`config.mk`:
```
export PLATFORM = ihp-sg13g2
export DESIGN_NAME = bus_responder
export DESIGN_NICKNAME = d
export VERILOG_FILES = /design/src/rtl/bus_responder_pkg.sv /design/src/rtl/bus_responder_decode.sv /design/src/rtl/bus_responder.sv
export SDC_FILE = /design/constraint.sdc
export NUM_CORES = 2
export LEC_CHECK = 0
export BUFFER_PORTS_ARGS = -buffer_cell sg13g2_buf_1
export CORE_MARGIN = 24
export CORE_UTILIZATION = 57
export CTS_BUF_LIST = sg13g2_buf_4
export CTS_CLUSTER_DIAMETER = 80
export DETAILED_ROUTE_END_ITERATION = 7
export PLACE_DENSITY = 0.8
export SLEW_MARGIN = 20
export SYNTH_ARGS = -nofsm -noshare
export SYNTH_HDL_FRONTEND = slang
export SYNTH_SLANG_ARGS = --single-unit
```
`constraint.sdc`:
```
create_clock -name clk -period 39.3 [get_ports clk]
set_clock_uncertainty 0.05 [all_clocks]
set_input_delay 5.895 -clock clk [delete_from_list [all_inputs] [get_ports clk]]
set_output_delay 5.895 -clock clk [all_outputs]
set_load 0.02 [all_outputs]
```
`src/rtl/bus_responder_pkg.sv`:
```
// rtl/bus_responder_pkg.sv - transfer and response encodings shared by the bus responder
package bus_responder_pkg;

   typedef enum logic {
      IDLE   = 1'b0,
      NONSEQ = 1'b1
   } pkg_trans;

   typedef enum logic [1:0] {
      PENDING = 2'd0,
      SUCCESS = 2'd1,
      ERROR_1 = 2'd2,
      ERROR_2 = 2'd3
   } pkg_resp;

endpackage

```
`src/rtl/bus_responder_decode.sv`:
```
// rtl/bus_responder_decode.sv - combinational request decoder; read-only window under BUS_RESPONDER_RO_EN
module bus_responder_decode
   import bus_responder_pkg::*;
#(
   parameter int ADDR_WIDTH = 32,
   parameter int DATA_WIDTH = 32,
   parameter int DEPTH      = 64,
   parameter int RO_WORDS   = 4
) (
   input  logic [ADDR_WIDTH-1:0] addr,
   input  logic                  write,
   output logic [1:0]            resp
);

   localparam int BYTE_SHIFT = $clog2(DATA_WIDTH / 8);

   logic [ADDR_WIDTH-1:0] word;
   logic                  misaligned;
   logic                  out_of_range;
   logic                  ro_hit;

   // full-width compare so high address bits never alias into storage
   assign word         = addr >> BYTE_SHIFT;
   assign misaligned   = |addr[BYTE_SHIFT-1:0];
   assign out_of_range = (word >= ADDR_WIDTH'(DEPTH));

`ifdef BUS_RESPONDER_RO_EN
   assign ro_hit = write && (word < ADDR_WIDTH'(RO_WORDS));
`else
   logic unused_ro;
   assign unused_ro = write ^ (RO_WORDS != 0);
   assign ro_hit    = 1'b0;
`endif

   always_comb begin
      resp = SUCCESS;
      if (misaligned)
         resp = ERROR_2;
      else if (out_of_range)
         resp = ERROR_1;
      else if (ro_hit)
         resp = ERROR_2;
   end

endmodule

```
`src/rtl/bus_responder.sv`:
```
// rtl/bus_responder.sv - memory-backed bus responder with fixed wait states; option BUS_RESPONDER_RO_EN
module bus_responder
   import bus_responder_pkg::*;
#(
   parameter int ADDR_WIDTH  = 32,
   parameter int DATA_WIDTH  = 32,
   parameter int DEPTH       = 64,
   parameter int WAIT_CYCLES = 2,
   parameter int RO_WORDS    = 4
) (
   input  logic                  clk,
   input  logic                  rst,
   input  logic                  i_trans,
   input  logic [ADDR_WIDTH-1:0] i_addr,
   input  logic                  i_write,
   input  logic [DATA_WIDTH-1:0] i_wdata,
   output logic [1:0]            o_resp,
   output logic [DATA_WIDTH-1:0] o_rdata
);

   localparam int CNT_W      = (WAIT_CYCLES > 0) ? $clog2(WAIT_CYCLES + 1) : 1;
   localparam int IDX_W      = (DEPTH > 1) ? $clog2(DEPTH) : 1;
   localparam int BYTE_SHIFT = $clog2(DATA_WIDTH / 8);

   typedef enum logic [1:0] {
      S_IDLE = 2'd0,
      S_WAIT = 2'd1,
      S_RESP = 2'd2
   } state_t;

   state_t                state, state_next;
   logic                  accept;
   logic [CNT_W-1:0]      cnt;
   logic [ADDR_WIDTH-1:0] lat_addr;
   logic                  lat_write;
   logic [DATA_WIDTH-1:0] lat_wdata;
   logic [DATA_WIDTH-1:0] mem [DEPTH];

   logic [ADDR_WIDTH-1:0] dec_addr;
   logic                  dec_write;
   logic [DATA_WIDTH-1:0] dec_wdata;
   logic [1:0]            dec_resp;
   logic [IDX_W-1:0]      idx;

   // with zero wait states the response is formed on the accepting edge, so decode the live inputs
   assign dec_addr  = (state == S_IDLE) ? i_addr  : lat_addr;
   assign dec_write = (state == S_IDLE) ? i_write : lat_write;
   assign dec_wdata = (state == S_IDLE) ? i_wdata : lat_wdata;
   assign idx       = dec_addr[BYTE_SHIFT +: IDX_W];

   bus_responder_decode #(
      .ADDR_WIDTH (ADDR_WIDTH),
      .DATA_WIDTH (DATA_WIDTH),
      .DEPTH      (DEPTH),
      .RO_WORDS   (RO_WORDS)
   ) u_decode (
      .addr  (dec_addr),
      .write (dec_write),
      .resp  (dec_resp)
   );

   always_ff @(posedge clk or posedge rst) begin
      if (rst)
         state <= S_IDLE;
      else
         state <= state_next;
   end

   always_comb begin
      state_next = state;
      accept     = 1'b0;
      case (state)
         S_IDLE: begin
            if (i_trans == NONSEQ) begin
               accept     = 1'b1;
               state_next = (WAIT_CYCLES == 0) ? S_RESP : S_WAIT;
            end
         end
         S_WAIT: begin
            if (cnt == CNT_W'(1))
               state_next = S_RESP;
         end
         S_RESP:  state_next = S_IDLE;
         default: state_next = S_IDLE;
      endcase
   end

   always_ff @(posedge clk or posedge rst) begin
      if (rst) begin
         cnt       <= '0;
         lat_addr  <= '0;
         lat_write <= 1'b0;
         lat_wdata <= '0;
         o_resp    <= PENDING;
         o_rdata   <= '0;
         for (int i = 0; i < DEPTH; i++)
            mem[i] <= '0;
      end else begin
         if (accept) begin
            lat_addr  <= i_addr;
            lat_write <= i_write;
            lat_wdata <= i_wdata;
            cnt       <= CNT_W'(WAIT_CYCLES);
         end else if (state == S_WAIT) begin
            cnt <= cnt - CNT_W'(1);
         end

         if (state_next == S_RESP) begin
            o_resp  <= dec_resp;
            o_rdata <= (dec_resp == SUCCESS && !dec_write) ? mem[idx] : '0;
            if (dec_resp == SUCCESS && dec_write)
               mem[idx] <= dec_wdata;
         end else begin
            o_resp  <= PENDING;
            o_rdata <= '0;
         end
      end
   end

endmodule

```
==> flow_summary_export.csv <==
group,metric,value,unit
outcome,status,"complete, but fails checks",
outcome,violations,"max-fanout violations",
sta,slew-limit-headroom,0.6057,
sta,fin_ws,29.98,ns
die,die_area,389200,sq um
sta,rsz0062_at_grt,"no",
layout,fin_nets,8357,
sta,drv_fanout,2,
yosys,syn_area_per_cell,25.66,sq um
drt,avgViaCountPerCell,7.971,
clock_network,cts_tree,"done",
sta,worst_pin_slew,0.9887,ns
die,core-area,328500,sq um
worst_setup_path,path_class,"input port to flop",
global_routing,antenna_found_initial,3,
drt,totalWireLength,421.0,mm
clock_network,cts_sinks,2151,
drt,drtPass1Iterations,5,
worst_setup_path,end_kind,"flop",
worst_setup_path,crit_top_cell,"buf_1",
clock_network,clock_latency,0.75,ns
global_routing,overflow,0,
sta,hold_ws,0.2681,ns
die,start_util,0.5754,
die,tap_cells,0,
die,die_h,623.8,microns
sta,fin_crit_sh,0.2371,
run,cap_violations,0,
yosys,ys_seq_elements,2151,
worst_setup_path,cp.required,39.85,ns
drt,wl_per_cell,50.44,microns
clock_network,root_buffer,"buf_4",
drt,route.detailed.drc,0,
power,powerDensity,27.15,nW/um^2
clock_network,cts_resized,0,
sta,drv_slew,0,
power,p_leak,9989,nW
yosys,seq_area_frac_synth,0.5576,
global_routing,grt_max_degree,17,
layout,drive_gt1_frac,0.05757,
sta,fin_tns_setup,0,ns
global_routing,grt.total_usage,0.1345,
sta,max_freq,107.3,MHz
drt,drt_iter0_drc,4893,
drt,drt-metal2-wl,198.9,mm
power,finalPower,5.112,mW
yosys,synth_fp_nets,7433,
worst_setup_path,cp_data_arrival_time,9.87,ns
power,ir_worst_vdd,0.9218,mV
drt,route.vias.total,66530,
clock_network,clockBufferDepth,4,
die,die_w,623.8,microns
sta,layout_min_cycle_time,9.316,ns
place,dp_hpwl,315.9,mm
worst_setup_path,start_kind,"input port",
yosys,ys_warn_count,1,
worst_hold_path,hp-class,"flop to flop",
drt,drtAntennaViolNets,0,
clock_network,cts.clk_slew.worst_paths,0.05,ns
layout,post-route-util,0.5731,
worst_setup_path,path_cells,"buf_1 -> buf_1 -> nand2_1 -> mux2_1 -> nor2_1 -> buf_1 -> buf_1 -> buf_1 -> buf_1 -> buf_1 -> buf_1 -> a22oi_1 -> a21oi_1 -> nor3_1 -> a21oi_1",
place,pre_cts_slack,29.35,ns
global_routing,grt_pass1_wl,600.3,mm
clock_network,cts_made_buffers,352,
global_routing,grt_pass1_vias,69220,
worst_setup_path,cp_max_fo,8,
worst_setup_path,slowest_delay,0.62,ns
place,place.gp.congestion,0.5210,
sta,setup_viol_count_final,0,
die,num_rows,151,
clock_network,htreeDepth,6,
layout,area_growth,-0.3858,%
yosys,yosysUniqueCellTypes,33,
yosys,netlist_instances,7365,
yosys,synthFlopType,"dfrbpq_1",
clock_network,cts_setup_buffers,0,
drt,wl_metal3,200.6,mm
place,port-buffer-count,101,
drt,metal4_length,19.61,mm
yosys,netlist_area,189000,sq um
die,num_io_pins,102,
worst_setup_path,slowest_stage,"nor2_1",
clock_network,ctsHoldBuffers,0,
sta,hold_viol,0,
[registers in the layout (all words and copies together), names as in the netlist]
| name | cells |
|---|---|
| o_rdata | 32 |
| o_resp | 2 |
| lat_wdata | 32 |
| mem | 2048 |
| lat_write | 1 |
| lat_addr | 32 |
| cnt | 2 |
| state | 2 |
[power breakdown]
| group | total [mW] | internal [mW] | switching [mW] |
|---|---|---|---|
| registers | 3.00 | 2.99 | 0.0140 |
| clock network | 0.887 | 0.374 | 0.505 |
| logic | 1.22 | 0.331 | 0.888 |
[layout make-up]
| class | instances | area, sq um |
|---|---|---|
| multi-input combinational | 4351 | 66650 |
| sequential | 2151 | 105400 |
| clock inverter | 5 | 50.80 |
| timing repair buffer | 1421 | 10310 |
| clock buffer | 397 | 5763 |
| inverter | 12 | 70.76 |
| fill | 15620 | 140200 |
| antenna | 10 | 54.43 |
[per-stage QoR]
step | std cells | cell area [sq um]
6_report | 8347 | 188300
2_1_floorplan | 7365 | 189000
3_3_place_gp | 7935 | 182400
3_5_place_dp | 7935 | 182400
4_1_cts | 8337 | 188200
5_1_grt | 8346 | 188300
[final timing paths]
kind / startpoint / to / slack (ns) / depth (start not counted)
worst max-delay path: i_addr[3] / o_rdata[23]$_DFF_PP0_ / 29.98 / 15
worst min-delay path: mem[1107]$_DFFE_PP0P_ / mem[1107]$_DFFE_PP0P_ / 0.27 / 1
worst max register to register: state[0]$_DFF_PP0_ / o_rdata[23]$_DFF_PP0_ / 34.59 / 15
worst min register to register: mem[1107]$_DFFE_PP0P_ / mem[1107]$_DFFE_PP0P_ / 0.27 / 1
max in group asynchronous: rst / mem[886]$_DFFE_PP0P_ / 31.13 / 12
min in group asynchronous: rst / mem[401]$_DFFE_PP0P_ / 5.62 / 3
[routing by layer]
metal | part of all wire | track usage
Metal2 | 0.47 | 0.3042
Metal3 | 0.48 | 0.2322
Metal4 | 0.047 | 0.006802
Metal5 | 0.0044 | 0.001182
[cells in the final DEF, fill, tap and decap left out, drive strengths merged]
cell type | synthesis | routed
a21o | 10 | 10
a21oi | 229 | 229
a221oi | 107 | 107
a22oi | 505 | 505
and2 | 39 | 39
and3 | 14 | 14
and4 | 2 | 2
antennanp | 0 | 10
buf | 851 | 1818
dfrbpq | 2151 | 2151
inv | 12 | 17
mux2 | 2841 | 2841
nand2 | 335 | 335
nand2b | 6 | 6
nand3 | 86 | 86
nand3b | 2 | 2
nand4 | 49 | 49
nor2 | 29 | 29
nor2b | 18 | 18
nor3 | 15 | 15
nor4 | 39 | 39
o21ai | 18 | 18
or2 | 5 | 5
or3 | 1 | 1
or4 | 1 | 1
[worst max-delay path, delay by kind of cell]
family	cells	cell delay (ns)
buffers and inverters	8	2.42
and+or+nand+nor	3	0.86
muxes	1	0.25
AOI/OAI and AO/OA	3	0.42
[Yosys cell counts, types with 5 or more instances]
master / instances / area, sq um
a21o_1: 10 / 127.0
a21oi_1: 229 / 2077
a221oi_1: 107 / 1553
a22oi_1: 505 / 5479
and2_1: 39 / 353.8
and3_1: 13 / 165.1
buf_1: 255 / 1851
buf_16: 193 / 8754
buf_2: 131 / 1188
buf_4: 143 / 2076
buf_8: 129 / 3043
dfrbpq_1: 2151 / 105400
inv_1: 10 / 54.43
mux2_1: 2841 / 51550
nand2_1: 271 / 1967
nand2_2: 64 / 696.7
nand2b_1: 6 / 54.43
nand3_1: 86 / 780.2
nand4_1: 49 / 533.4
nor2_1: 19 / 137.9
nor2_2: 10 / 108.9
nor2b_1: 18 / 163.3
nor3_1: 15 / 136.1
nor4_1: 37 / 402.8
o21ai_1: 18 / 163.3
or2_1: 5 / 45.36
[logic make-up after synthesis]
group	synth area share
multiplexers	0.2728
flip-flops	0.5576
AO/OA/AOI/OAI	0.04974
buffers and inverters	0.08985
AND/OR/NAND/NOR	0.03007
No activity file was read; power rests on OpenSTA's default activity.
